## config.mk

```make
export PLATFORM = ihp-sg13g2
export DESIGN_NAME = palette_lut
export DESIGN_NICKNAME = d
export VERILOG_FILES = /design/src/rtl/palette_pkg.sv /design/src/rtl/palette_ram.sv /design/src/rtl/palette_lut.sv
export SDC_FILE = /design/constraint.sdc
export NUM_CORES = 1
export LEC_CHECK = 0
export ABC_AREA = 1
export BUFFER_PORTS_ARGS = -buffer_cell sg13g2_buf_2
export CORE_ASPECT_RATIO = 1.25
export CORE_UTILIZATION = 55
export DETAILED_ROUTE_END_ITERATION = 6
export PLACE_DENSITY = 0.81
export SLEW_MARGIN = 20
export SYNTH_ARGS = -nofsm -noshare
export SYNTH_HDL_FRONTEND = slang
export SYNTH_HIERARCHICAL = 1
export SYNTH_SLANG_ARGS = --single-unit
export TNS_END_PERCENT = 1
```

## constraint.sdc

```tcl
create_clock -name clk -period 1.97 [get_ports clk]
set_input_delay 0.394 -clock clk [delete_from_list [all_inputs] [get_ports clk]]
set_output_delay 0.394 -clock clk [all_outputs]
set_load 0.01 [all_outputs]
```

## src/rtl/palette_pkg.sv

```systemverilog
// Shared definitions for the palette LUT: colour modes, default gradient,
// and constant colour levels.
package palette_pkg;

    typedef enum logic [1:0] {
        MODE_BW    = 2'd0,
        MODE_CLAMP = 2'd1,
        MODE_WRAP  = 2'd2,
        MODE_GRAY  = 2'd3
    } mode_e;

    // Replicated per bit to form full-width black / white pixels.
    localparam logic CH_BLACK = 1'b0;
    localparam logic CH_WHITE = 1'b1;

    localparam int DEF_PAL_DEPTH = 32;

    // Default 32-entry gradient, {R,G,B} at 8 bits per channel, index 0 first.
    localparam logic [0:DEF_PAL_DEPTH-1][23:0] DEFAULT_PAL = '{
        24'h000000, 24'h01000A, 24'h020014, 24'h04001F,
        24'h05012D, 24'h06023C, 24'h08044B, 24'h0A085A,
        24'h0C0F6A, 24'h0F1A7A, 24'h12288A, 24'h153C9C,
        24'h1852B1, 24'h1C60C0, 24'h2070CC, 24'h2480D6,
        24'h2990DE, 24'h2EA0E4, 24'h34B0E8, 24'h3AC0EA,
        24'h40CCE0, 24'h46D0C8, 24'h4CCCA8, 24'h52C088,
        24'h58B068, 24'h5EA04C, 24'h629034, 24'h667820,
        24'h645E14, 24'h5E460C, 24'h583008, 24'h522205
    };

    // Gradient entry for any palette index; deeper palettes repeat it.
    function automatic logic [23:0] default_entry(input int i);
        return DEFAULT_PAL[5'(i)];
    endfunction

endpackage

```

## src/rtl/palette_ram.sv

```systemverilog
// Simple dual-port palette RAM: one write port, one synchronous read-first
// read port, power-up contents taken from the default gradient.
module palette_ram
    import palette_pkg::*;
#(
    parameter int AW      = 5,
    parameter int COLOR_W = 8
) (
    input  logic                 clk,
    input  logic                 i_we,
    input  logic [AW-1:0]        i_waddr,
    input  logic [3*COLOR_W-1:0] i_wdata,
    input  logic [AW-1:0]        i_raddr,
    output logic [3*COLOR_W-1:0] o_rdata
);

    localparam int DEPTH = 2**AW;
    localparam int DW    = 3*COLOR_W;

    typedef logic [DW-1:0] mem_t [DEPTH];

    // Each 8-bit gradient channel is left-aligned into COLOR_W bits so the
    // gradient keeps its shape at any channel width (up to 32 bits).
    function automatic mem_t init_mem();
        mem_t        m;
        logic [23:0] e;
        logic [31:0] t;
        for (int i = 0; i < DEPTH; i++) begin
            e = default_entry(i);
            for (int c = 0; c < 3; c++) begin
                t = {e[c*8 +: 8], 24'h000000};
                m[i][c*COLOR_W +: COLOR_W] = t[31 -: COLOR_W];
            end
        end
        return m;
    endfunction

    mem_t          r_mem = init_mem();
    logic [DW-1:0] r_rdata;

    // Write and read on the same edge; the read sees the pre-write contents.
    always_ff @(posedge clk) begin
        if (i_we)
            r_mem[i_waddr] <= i_wdata;
        r_rdata <= r_mem[i_raddr];
    end

    assign o_rdata = r_rdata;

endmodule

```

## src/rtl/palette_lut.sv

```systemverilog
// Pipelined iteration-count to RGB mapper with a writable palette, four
// colour modes and frame-synchronous palette rotation. Two-cycle latency.
module palette_lut
    import palette_pkg::*;
#(
    parameter int ITER_W   = 7,
    parameter int MAX_ITER = 99,
    parameter int PAL_AW   = 5,
    parameter int COLOR_W  = 8
) (
    input  logic                 clk,
    input  logic                 rst_n,
    input  logic                 in_valid,
    input  logic [ITER_W-1:0]    in_iter,
    input  logic [1:0]           mode,
    input  logic                 frame_start,
    input  logic                 cycle_en,
    input  logic [3:0]           cycle_div,
    input  logic                 pal_we,
    input  logic [PAL_AW-1:0]    pal_waddr,
    input  logic [3*COLOR_W-1:0] pal_wdata,
    output logic                 out_valid,
    output logic [COLOR_W-1:0]   o_RED,
    output logic [COLOR_W-1:0]   o_GREEN,
    output logic [COLOR_W-1:0]   o_BLUE,
    output logic [PAL_AW-1:0]    rot_offset
);

    localparam int PAL_MAX = 2**PAL_AW - 1;
    localparam int IW      = (ITER_W > PAL_AW) ? ITER_W : PAL_AW;
    localparam int GW      = ITER_W + COLOR_W;
    localparam int DW      = 3*COLOR_W;

    // Rotation state
    logic [3:0]        r_fcnt;
    logic [PAL_AW-1:0] r_rot;

    // Stage-1 state; r_vld_pipe[0] qualifies stage 1, [1] the output
    logic [1:0]         r_vld_pipe;
    mode_e              r_s1_mode;
    logic               r_s1_set;
    logic [COLOR_W-1:0] r_s1_gray;

    // Output stage
    logic [DW-1:0] r_rgb;

    // Stage-1 combinational decode
    mode_e              w_mode;
    logic               w_in_set;
    logic [IW-1:0]      w_iter_ext;
    logic [PAL_AW-1:0]  w_idx;
    logic [GW-1:0]      w_gray_ext;
    logic [COLOR_W-1:0] w_gray;
    logic [DW-1:0]      w_rdata;

    assign w_mode     = mode_e'(mode);
    assign w_in_set   = (32'(in_iter) >= 32'(MAX_ITER));
    assign w_iter_ext = IW'(in_iter);
    // Left-align the count into the channel; wide counts keep their MSBs.
    assign w_gray_ext = {in_iter, {COLOR_W{1'b0}}};
    assign w_gray     = w_gray_ext[GW-1 -: COLOR_W];

    // Palette index: saturating for clamp, rotated and wrapping for wrap.
    // B&W and grayscale ignore the palette, so the clamp index is harmless.
    always_comb begin
        w_idx = (w_iter_ext > IW'(PAL_MAX)) ? PAL_AW'(PAL_MAX)
                                            : w_iter_ext[PAL_AW-1:0];
        if (w_mode == MODE_WRAP)
            w_idx = w_iter_ext[PAL_AW-1:0] + r_rot;
    end

    // The RAM's address register is the stage-1 index register: the index
    // is captured on the stage-1 edge and the data comes back for stage 2.
    palette_ram #(
        .AW      (PAL_AW),
        .COLOR_W (COLOR_W)
    ) u_ram (
        .clk     (clk),
        .i_we    (pal_we),
        .i_waddr (pal_waddr),
        .i_wdata (pal_wdata),
        .i_raddr (w_idx),
        .o_rdata (w_rdata)
    );

    // Frame counter and rotation offset, stepping every cycle_div+1 frames.
    always_ff @(posedge clk or negedge rst_n) begin
        if (!rst_n) begin
            r_fcnt <= '0;
            r_rot  <= '0;
        end else if (frame_start && cycle_en) begin
            if (r_fcnt == cycle_div) begin
                r_fcnt <= '0;
                r_rot  <= r_rot + 1'b1;
            end else begin
                r_fcnt <= r_fcnt + 1'b1;
            end
        end
    end

    // Stage 1: register valid, mode, in-set flag and gray level.
    always_ff @(posedge clk or negedge rst_n) begin
        if (!rst_n) begin
            r_vld_pipe <= '0;
            r_s1_mode  <= MODE_BW;
            r_s1_set   <= 1'b0;
            r_s1_gray  <= '0;
        end else begin
            r_vld_pipe <= {r_vld_pipe[0], in_valid};
            r_s1_mode  <= w_mode;
            r_s1_set   <= w_in_set;
            r_s1_gray  <= w_gray;
        end
    end

    // Stage 2: registered output mux; invalid and in-set pixels are black.
    always_ff @(posedge clk or negedge rst_n) begin
        if (!rst_n) begin
            r_rgb <= {DW{CH_BLACK}};
        end else if (!r_vld_pipe[0] || r_s1_set) begin
            r_rgb <= {DW{CH_BLACK}};
        end else begin
            case (r_s1_mode)
                MODE_BW:   r_rgb <= {DW{CH_WHITE}};
                MODE_GRAY: r_rgb <= {r_s1_gray, r_s1_gray, r_s1_gray};
                default:   r_rgb <= w_rdata;
            endcase
        end
    end

    assign out_valid  = r_vld_pipe[1];
    assign o_RED      = r_rgb[3*COLOR_W-1 -: COLOR_W];
    assign o_GREEN    = r_rgb[2*COLOR_W-1 -: COLOR_W];
    assign o_BLUE     = r_rgb[COLOR_W-1:0];
    assign rot_offset = r_rot;

endmodule

```

* Word level (Yosys, flattened, before mapping)
Memories as Yosys holds them, arrays and structs flattened. A register that Yosys moved wholly into a read port is not among the register bits. Index checks and enable logic that the tools add are counted.
Word-level totals: bits in writable memories 768, output and inout port bits 30, register bits after elaboration 45, input port bits 48, memories 1, word-level logic and storage cells 28
Operators by class: add/sub/neg operators 3, reductions and logical operators 5, muxes and demuxes 7, order comparisons 2, eq/ne operators 3
Memory list:
- u_ram.r_mem | depth 32, width 24, read ports 1, clocked after Yosys merged registers in 1, wr ports 1, RTL line palette_ram.sv:38 | mem_t r_mem = init_mem();
Operator list (count):
- one-hot mux 24 bit (2 select lines) | 1
- two-way mux 24 bit | 1
- two-way mux 5 bit | 2
- >= comparator 7 bit, second input constant | 1
- greater-than comparator 7 x 5 -> 1 bit, second input constant | 1
- adder 5 x 1 -> 5 bit, second input constant | 1
- adder 5 bit | 1
- adder 4 x 1 -> 4 bit, second input constant | 1
- equality test 2 bit, second input constant | 2
- equality test 4 bit | 1
- two-way mux 4 bit | 1
- logical NOT 2 bit | 1
- two-way mux 1 bit | 2
- AND reduction 2 bit | 1
- logical AND 1 bit | 1
- logical NOT 1 bit | 1
- logical OR 1 bit | 1

* Logic depth before layout (Yosys ltp)
Gate-level depths: netlist of the first run.
depth after elaboration 3, mapped depth 17, mapped depth without buffers 15

* Cells and area by module
The synthesis of the first run kept the hierarchy.
Modules (own cells, without submodules):
- palette_ram | cells each 4585, area each 72621.4 um2, sequential area each 38799.1 um2, instances 1
- palette_lut | cells each 204, area each 3539.9 um2, sequential area each 2204.5 um2, instances 1

* Worst setup path before layout of the first run
No wires, ideal clock.
kind input port to flip-flop, start input port mode[1], end register u_ram.r_rdata[13], in the netlist u_ram/o_rdata[13] (read register of u_ram.r_mem), setup slack 0.308 ns, arrival 1.544 ns, required time 1.852 ns, buffers on the path 5, stages on the path 14, library setup time 0.118 ns, cells stage by stage nor2b_1 inv_1 o21ai_1 o21ai_1 buf_8 buf_16 buf_8 buf_8 buf_8 o21ai_1 nand3_1 nand3_1 nand3_1 nand2_1
On the way: word-level cells in the longest chain between the ends 2
RTL lines:
- start: declaration | RTL line palette_lut.sv:15 | input logic [1:0] mode,
- equality test 2 bit | RTL line palette_lut.sv:68 | if (w_mode == MODE_WRAP)
- two-way mux 5 bit | RTL line palette_lut.sv:68
- net w_idx[2] | RTL line palette_lut.sv:51 | logic [PAL_AW-1:0] w_idx;
- end: declaration | RTL line palette_ram.sv:39 | logic [DW-1:0] r_rdata;
The timed path passes the listed nets, and every way through them passes these cells. A chain may end at the register's enable or synchronous reset.

* Worst setup path after layout of the first run
start input port mode[1], end register u_ram.r_rdata[7], in the netlist u_ram/o_rdata[7] (read register of u_ram.r_mem)
Same word-level chain as after synthesis.

==> results of run 1 <==
## worst max-delay path, stage by stage
cell	delay, ps
buf_2	60
nor2b_1	190
buf_2	170
nor3_1	60
a21oi_2	80
buf_8	110
inv_4	50
buf_16	80
buf_8	100
buf_8	110
buf_4	110
buf_1	110
nand2_1	50
nand3_1	80
nand3_1	70
nand3_1	100
nand2_1	50
nand2_1	70
nand2_1	50
## registers in the layout, summed over array words and instances, names as in the netlist
| signal | flops |
|---|---|
| u_ram/r_mem | 768 |
| r_rgb | 24 |
| u_ram/o_rdata | 24 |
| r_s1_gray | 7 |
| rot_offset | 5 |
| r_fcnt | 4 |
| r_s1_mode | 2 |
| r_vld_pipe | 2 |
| r_s1_set | 1 |
## where the power goes
group	total (mW)	switching [mW]	internal (mW)
Combinational	7.34	4.18	3.15
Sequential	28.5	1.17	27.3
Clock	14.5	5.00	9.53
## through the flow
stage	util, %	setup WS [ps]
finish	65.7	102
global route	65.7	-3.87
CTS	65.6	10.8
detailed placement	61.3	-846
global placement	61.3	-79.6
floorplan	-	308
## area by class of cell
| class | instances | share of cell area, % |
|---|---|---|
| flip-flops and latches | 837 | 45.6 |
| multi-input cells | 3310 | 30.7 |
| clock buffers | 130 | 6.54 |
| repair buffers | 801 | 9.29 |
| inverters | 233 | 1.45 |
| tie cells | 792 | 6.40 |
## final timing paths
check	end	start	slack (ps)	cells after the start
setup / recovery	u_ram/o_rdata[7]	mode[1]	100	19
hold / removal	r_vld_pipe[0]	in_valid	140	1
setup reg to reg	u_ram/o_rdata[7]	rot_offset[0]	110	17
hold reg to reg	r_vld_pipe[1]	r_vld_pipe[0]	220	0
max in group asynchronous	r_fcnt[2]	rst_n	1190	3
min in group asynchronous	rot_offset[3]	rst_n	230	1
## logic make-up (layout without fill, tap and decap cells)
group | after synthesis | count (layout) | share of synthesized area [%]
AO/OA/AOI/OAI | 888 | 888 | 10.6
XOR/XNOR | 13 | 13 | 0.248
buffers and inverters | 641 | 1164 | 9.98
flip-flops | 837 | 837 | 53.8
other | 1 | 792 | 0.00953
AND/OR/NAND/NOR | 2409 | 2409 | 25.3
## cells in the final DEF (no fill, tap or decap)
cell | Yosys | routed
nand2_1 | 1515 | 1515
dfrbpq_1 | 837 | 835
o21ai_1 | 810 | 810
tiehi | 1 | 792
nand3_1 | 487 | 487
buf_1 | 83 | 430
inv_1 | 226 | 224
buf_2 | 72 | 210
nand2b_1 | 201 | 201
buf_16 | 4 | 133
buf_8 | 138 | 96
a21oi_1 | 77 | 73
nor2_1 | 73 | 73
buf_4 | 111 | 62
nand3b_1 | 49 | 49
nand2_2 | 39 | 39
nor2b_1 | 17 | 17
nor3_1 | 14 | 14
xnor2_1 | 9 | 9
nor3_2 | 9 | 9
a21oi_2 | 1 | 5
inv_4 | 5 | 5
inv_2 | 2 | 4
xor2_1 | 4 | 4
nor2b_2 | 3 | 3
or2_1 | 2 | 2
dfrbpq_2 | 0 | 2
## repair_timing
item,CTS,global route
hold buffers,0,0
pin swaps,0,3
gates resized for setup,6,19
endpoints found under the setup margin,18,20
## layer usage
layer / routed length [um] / vias up
Metal2: 84700 / 16700
Metal1: - / 18000
Metal3: 69800 / 1746
Metal5: 215 / -
Metal4: 14800 / 24
==> out/qor.yml, run 1 <==
synth_area_leader_cell: "dfrbpq_1"
path_clk_slew_ps: 30
synth.avg_cell_area_um2: 15.9
yosys_warnings: 4
gp_congestion: 0.509
slew_viol_final: 0
gr-usage-metal3_pct: 19.3
use_metal4_pct: 0.798
synth_area_um2: 76200
cts_setup_buffers: 0
pwr_density_cell_nw_per_um2: 560
critical_path_arrival_ps: 2110
worstSetupEndpointType: "flip-flop"
die-area_um2: 166000
io_buffers: 77
htreeDepth: 4
finClkSkew_ps: 15.3
first_iter_violations: 3062
synthTopCellsByCount: "nand2_1 (1,515), dfrbpq_1 (837), o21ai_1 (810)"
wl_per_cell_um: 27.8
period_share_pct: 94.8
regArea_um2: 41000
track_usage_pct: 13.0
antenna_found_initial: 2
final_nets: 6145
drc: 0
num_io_pins: 78
failed_checks: "fanout limit"
fillers: 6536
synth_top_area_share_pct: 53.8
die_height_um: 451
grt_pass1_wl_mm: 252
initial_core_util_pct: 55.7
grtUsagemetal2_pct: 33.3
clk_latency_ps: 360
multi_input_area_um2: 27600
dieWidth_um: 368
fin_hold_ws_ps: 135
start_kind: "primary input"
cts-root-buf: "buf_16"
via_per_inst: 5.99
ys_seq_area_share_pct: 53.8
area_delta_synth_final_pct: 18.0
cts_sinks: 837
ys.flop_type: "dfrbpq_1"
synthCells: 4789
grt_max_degree: 17
p_total_mw: 50.3
wl_mm: 170
power_leakage_nw: 3540
synth_top_cells_by_area: "dfrbpq_1 (54%), nand2_1 (14%), o21ai_1 (9.6%)"
place_area_um2: 83900
drv_cap: 0
rows: 109
dp.cells: 5973
grt.overflow.total: 0
antenna_cells: 0
ant_nets: 0
worstSetupPathType: "in -> reg"
finalCriticalPeriod_ps: 1870
outcome: "finished with violations"
drive_gt1_share_pct: 9.31
core_um2: 137000
first_pass_iters: 5
finalSetupViolCount: 0
setup_tns_ps: 0
clockBufferDepth: 3
num_vias: 36500
nWellTaps: 0
drv_fanout: 1
crit_required_ps: 2210
cp_max_fo: 8
tightest_slew_ps: 360
dp_hpwl_mm: 126
rsz0062_at_grt: "yes"
yosysMostFrequentCell: "nand2_1"
cts_made_buffers: 122
cts_tree: "done"
grt_pass1_vias: 34400
final_area_um2: 89900
hold_viol_final: 0
gr-max-usage-layer: "Metal2"
slew_headroom_pct: 85.6
timing.fmax_mhz: 535
ir_worst_vdd_v: 0.0324
ys_types: 26
synth_seq_cells: 837
min_path_type: "in -> reg"
final_cells: 6103
Power figures use the tool's default switching activity.
==> run 2: changes to the inputs <==
- CORE_MARGIN: not set -> 20
- PLACE_DENSITY: 0.81 -> 0.74
==> run 2 against run 1 <==
The run still ends with fanout limit unresolved. Hold slack worse by 5.7 ps. Via count is 2.4% lower. Global-route usage decreased by 0.37 points. Routed wire length fell by 1.2%. Register-to-register slack about the same. Sequential power about the same. Cell count increased by 0.13%. Count of clock-buffer cells in the layout unchanged. Highest routed layer unchanged.
==> out/qor.yml, run 2 (synthesis gave the netlist of run 1 again) <==
largest-register: "u_ram/r_mem"
pwr_density_cell_nw_per_um2: 560
core_um2: 137000
crit_required_ps: 2220
area_delta_synth_final_pct: 17.9
failed_checks: "fanout limit"
timing.fmax_mhz: 537
setup_tns_ps: 0
hold_viol_final: 0
antenna_found_initial: 0
outcome: "finished with violations"
via_per_inst: 5.83
power_leakage_nw: 3510
path_clk_slew_ps: 20
clockBufferDepth: 3
grt_pass1_vias: 34300
rows: 109
r2r_setup_slack_ps: 110
regArea_um2: 41000
start_kind: "flip-flop"
antenna_cells: 0
num_io_pins: 78
cts_made_buffers: 122
gp_congestion: 0.473
drive_gt1_share_pct: 9.41
largest_register_ff_count: 768
cp_max_fo: 8
htreeDepth: 4
tightest_slew_ps: 298
holdBufCountCts: 0
final_area_um2: 89800
worstSetupPathType: "reg -> reg"
track_usage_pct: 12.6
grt.overflow.total: 0
drv_fanout: 1
first_pass_iters: 5
critical_path_arrival_ps: 2120
ir_worst_vdd_v: 0.0198
first_iter_violations: 2163
wl_mm: 168
grt_max_degree: 17
final_common_cell: "nand2_1"
cts_tree: "done"
initial_core_util_pct: 55.6
r2r_cells: 18
nWellTaps: 0
num_vias: 35600
multi_input_area_um2: 27600
die-area_um2: 170000
dieWidth_um: 373
place_area_um2: 83700
final_nets: 6153
final_cell_mix: "nand2_1 (1,513), dfrbpq_1 (835), o21ai_1 (810)"
slew_viol_final: 0
fillers: 6753
rsz0062_at_grt: "yes"
die_height_um: 456
finalSetupViolCount: 0
clk_latency_ps: 380
grt_pass1_wl_mm: 251
finalCriticalPeriod_ps: 1860
wl_per_cell_um: 27.4
cts-root-buf: "buf_16"
slew_headroom_pct: 88.1
drc: 0
fin_hold_ws_ps: 130
dp_hpwl_mm: 127
drv_cap: 0
period_share_pct: 94.5
ant_nets: 0
worstSetupEndpointType: "flip-flop"
cts_sinks: 837
finClkSkew_ps: 32.2
min_path_type: "in -> reg"
hold_depth: 1
io_buffers: 77
[run 2: repair_timing]
item / CTS / global route
pin swaps: 0 / 4
setup endpoints to repair: 3 / 13
setup buffers: 0 / 3
gates resized for setup: 2 / 19
[run 2: area by class of cell]
class	count	area share, %
clock buffer	130	6.55
inverter	233	1.45
multi-input combinational	3310	30.7
sequential	837	45.7
tie	792	6.40
timing repair buffer	809	9.21
[run 2: path summary, 6_finish.rpt]
check                                         end     startpoint
worst max-delay path            u_ram/o_rdata[19]  rot_offset[1]
worst min-delay path                r_vld_pipe[0]       in_valid
worst max register to register  u_ram/o_rdata[19]  rot_offset[1]
worst min register to register      r_vld_pipe[1]  r_vld_pipe[0]
max in group asynchronous               r_rgb[22]          rst_n
min in group asynchronous           rot_offset[3]          rst_n
[run 2: report_power, final]
| part | internal (mW) | switching, mW |
|---|---|---|
| Combinational | 3.11 | 4.07 |
| Clock | 9.53 | 5.08 |
| Sequential | 27.3 | 1.21 |
[run 2: critical path, cell delays in order, from the launching register on]
cell and delay (ps):
dfrbpq_2 200, inv_2 50, nand2_2 70, a21oi_2 80, xnor2_1 80, o21ai_1 140, buf_8 120, buf_16 80
buf_1 100, buf_2 100, buf_8 90, buf_2 130, buf_8 100, nand2_1 50, nand3_1 50, nand3_1 130
nand3_1 70, nand3_1 80, nand2_1 40
[run 2: metrics by stage]
stage               util (%)  worst slack [ps]  total power [mW]  std cells
finish                  65.5               109              50.3       6111
global route            65.5             -42.5              51.9       6111
CTS                     65.4              5.55              50.1       6108
detailed placement      61.1              -262              35.6       5978
global placement        61.1             -92.5              35.4       5976
floorplan                  -               308              33.2       5580
[run 2: per-layer routing]
layer	track usage (%)	vias up	wire length [um]
Metal5	0	-	132
Metal4	0.613	14	10100
Metal3	19.8	1182	71700
Metal2	31.1	16400	85600
Metal1	-	18000	-
==> run 3: changes to the inputs <==
==> constraint.sdc (replaced) <==
create_clock -name clk -period 1.97 [get_ports clk]
set_input_delay 0.0985 -clock clk [delete_from_list [all_inputs] [get_ports clk]]
set_output_delay 0.0985 -clock clk [all_outputs]
set_load 0.01 [all_outputs]
==> run 3 against run 2 <==
The run still ends with fanout limit unresolved. Critical path depth shrank 2. Design area shrank 0.73%. First-iteration DRC count grew 13%. Critical endpoint is now u_ram/o_rdata[10]. Via count grew 0.40%. Global-route usage grew 0.089 points. Count of clock-buffer cells in the layout is the same. Clock skew shrank 24 ps. Hold slack lost 78 ps.
==> out/qor.yml, run 3 (synthesis gave the netlist of run 1 again) <==
final_nets: 6143
clockBufferDepth: 3
start_kind: "primary input"
rows: 109
finalSetupViolCount: 0
dp.cells: 5943
wl_mm: 170
p_total_mw: 50.1
drv_fanout: 1
timing.fmax_mhz: 543
crit_required_ps: 2220
grt_max_degree: 17
hold_depth: 3
whs_endpoint: "u_ram/r_mem[12][15]"
largest-register: "u_ram/r_mem"
clk_latency_ps: 370
finalCriticalPeriod_ps: 1840
ant_nets: 0
core_um2: 137000
failed_checks: "fanout limit"
largest_register_ff_count: 768
die_height_um: 456
die-area_um2: 170000
via_per_inst: 5.87
cts_sinks: 837
num_io_pins: 78
final_cells: 6101
rsz0062_at_grt: "yes"
cts_tree: "done"
first_iter_violations: 2434
io_buffers: 77
num_vias: 35800
slew_headroom_pct: 82.5
worstSetupEndpointType: "flip-flop"
pwr_density_cell_nw_per_um2: 562
ir_worst_vdd_v: 0.0253
fillers: 6822
drv_cap: 0
tightest_slew_ps: 439
grt_pass1_vias: 34300
cp_max_fo: 8
grt_pass1_wl_mm: 251
outcome: "finished with violations"
final_common_cell: "nand2_1"
cts-root-buf: "buf_16"
power_leakage_nw: 3530
r2r_end: "u_ram/o_rdata[20]"
nWellTaps: 0
final_cell_mix: "nand2_1 (1,511), dfrbpq_1 (834), o21ai_1 (810)"
drc: 0
antenna_cells: 0
r2r_cells: 15
track_usage_pct: 12.7
min_from: "pal_wdata[15]"
initial_core_util_pct: 55.6
worstPathCellList: "dlygate4sd3_1 > buf_2 > nor2b_1 > buf_1 > nor3_1 > a21oi_1 > buf_8 > inv_1 > buf_8 > buf_1 > buf_1 > nand3_1 > nand3_1 > nand2_1 > nand2_1 > nand2_1"
r2r_setup_slack_ps: 140
slowest_stage: "dlygate4sd3_1"
dp_hpwl_mm: 127
drive_gt1_share_pct: 8.03
hold_viol_final: 0
first_pass_iters: 5
area_delta_synth_final_pct: 17.0
slew_viol_final: 0
finClkSkew_ps: 8.34
grt.overflow.total: 0
htreeDepth: 4
cts_made_buffers: 122
gp_congestion: 0.481
path_clk_slew_ps: 20
worstSetupPathType: "in -> reg"
critical_path_arrival_ps: 2090
wl_per_cell_um: 27.8
worstReg2RegStart: "rot_offset[0]"
min_path_type: "in -> reg"
antenna_found_initial: 0
period_share_pct: 93.4
dieWidth_um: 373
critPathMaxStageDelay_ps: 350
run 3: routing by layer:
| layer | GRT usage (%) | wire [um] |
|---|---|---|
| Metal5 | 0 | 204 |
| Metal4 | 0.777 | 11500 |
| Metal3 | 19.6 | 72000 |
| Metal2 | 31.5 | 85900 |
run 3: what timing repair did:
action	in CTS	in global routing
resized for setup	8	28
hold endpoints to repair	62	0
setup endpoints to repair	16	24
pin swaps	2	2
setup buffers	0	3
hold buffers	25	0
run 3: cell type report:
| class | count | area [um^2] | share of cell area [%] |
|---|---|---|---|
| Inverter | 233 | 1310 | 1.47 |
| Clock buffer | 130 | 5880 | 6.59 |
| Sequential cell | 837 | 41000 | 46.0 |
| Timing Repair Buffer | 799 | 7600 | 8.52 |
| Multi-Input combinational cell | 3310 | 27600 | 30.9 |
| Tie cell | 792 | 5750 | 6.45 |
run 3: how the worst max path moves through the flow:
stage | from | endpoint | depth (start not counted)
after floorplan | rot_offset[0] | u_ram/o_rdata[7] | 16
after global placement | rot_offset[1] | u_ram/o_rdata[16] | 16
after detailed placement | rot_offset[1] | u_ram/o_rdata[6] | 17
after CTS | rot_offset[1] | u_ram/o_rdata[7] | 18
after global routing | rot_offset[1] | u_ram/o_rdata[7] | 18
final | mode[1] | u_ram/o_rdata[10] | 16
run 3: worst max-delay path, delay by kind of cell:
| kind | cells | cell delay (ps) |
|---|---|---|
| compound gates | 1 | 110 |
| simple gates | 7 | 630 |
| buf+inv | 8 | 1240 |
run 3: power by group:
| part | internal [mW] | switching [mW] |
|---|---|---|
| combinational | 2.88 | 4.09 |
| sequential | 27.3 | 1.20 |
| clock | 9.53 | 5.09 |
run 3: stage by stage:
step	hold WS (ps)	setup WS [ps]	TNS [ps]	util, %	cell area (um^2)
after detailed placement	192	-186	-1890	60.3	82700
after CTS	5.14	-11.0	-11.0	64.9	89000
after global placement	190	82.8	0	60.3	82700
final	51.7	130	0	65.0	89100
after floorplan	131	480	0	-	81900
after global routing	17.4	-20.1	-35.5	65.0	89100
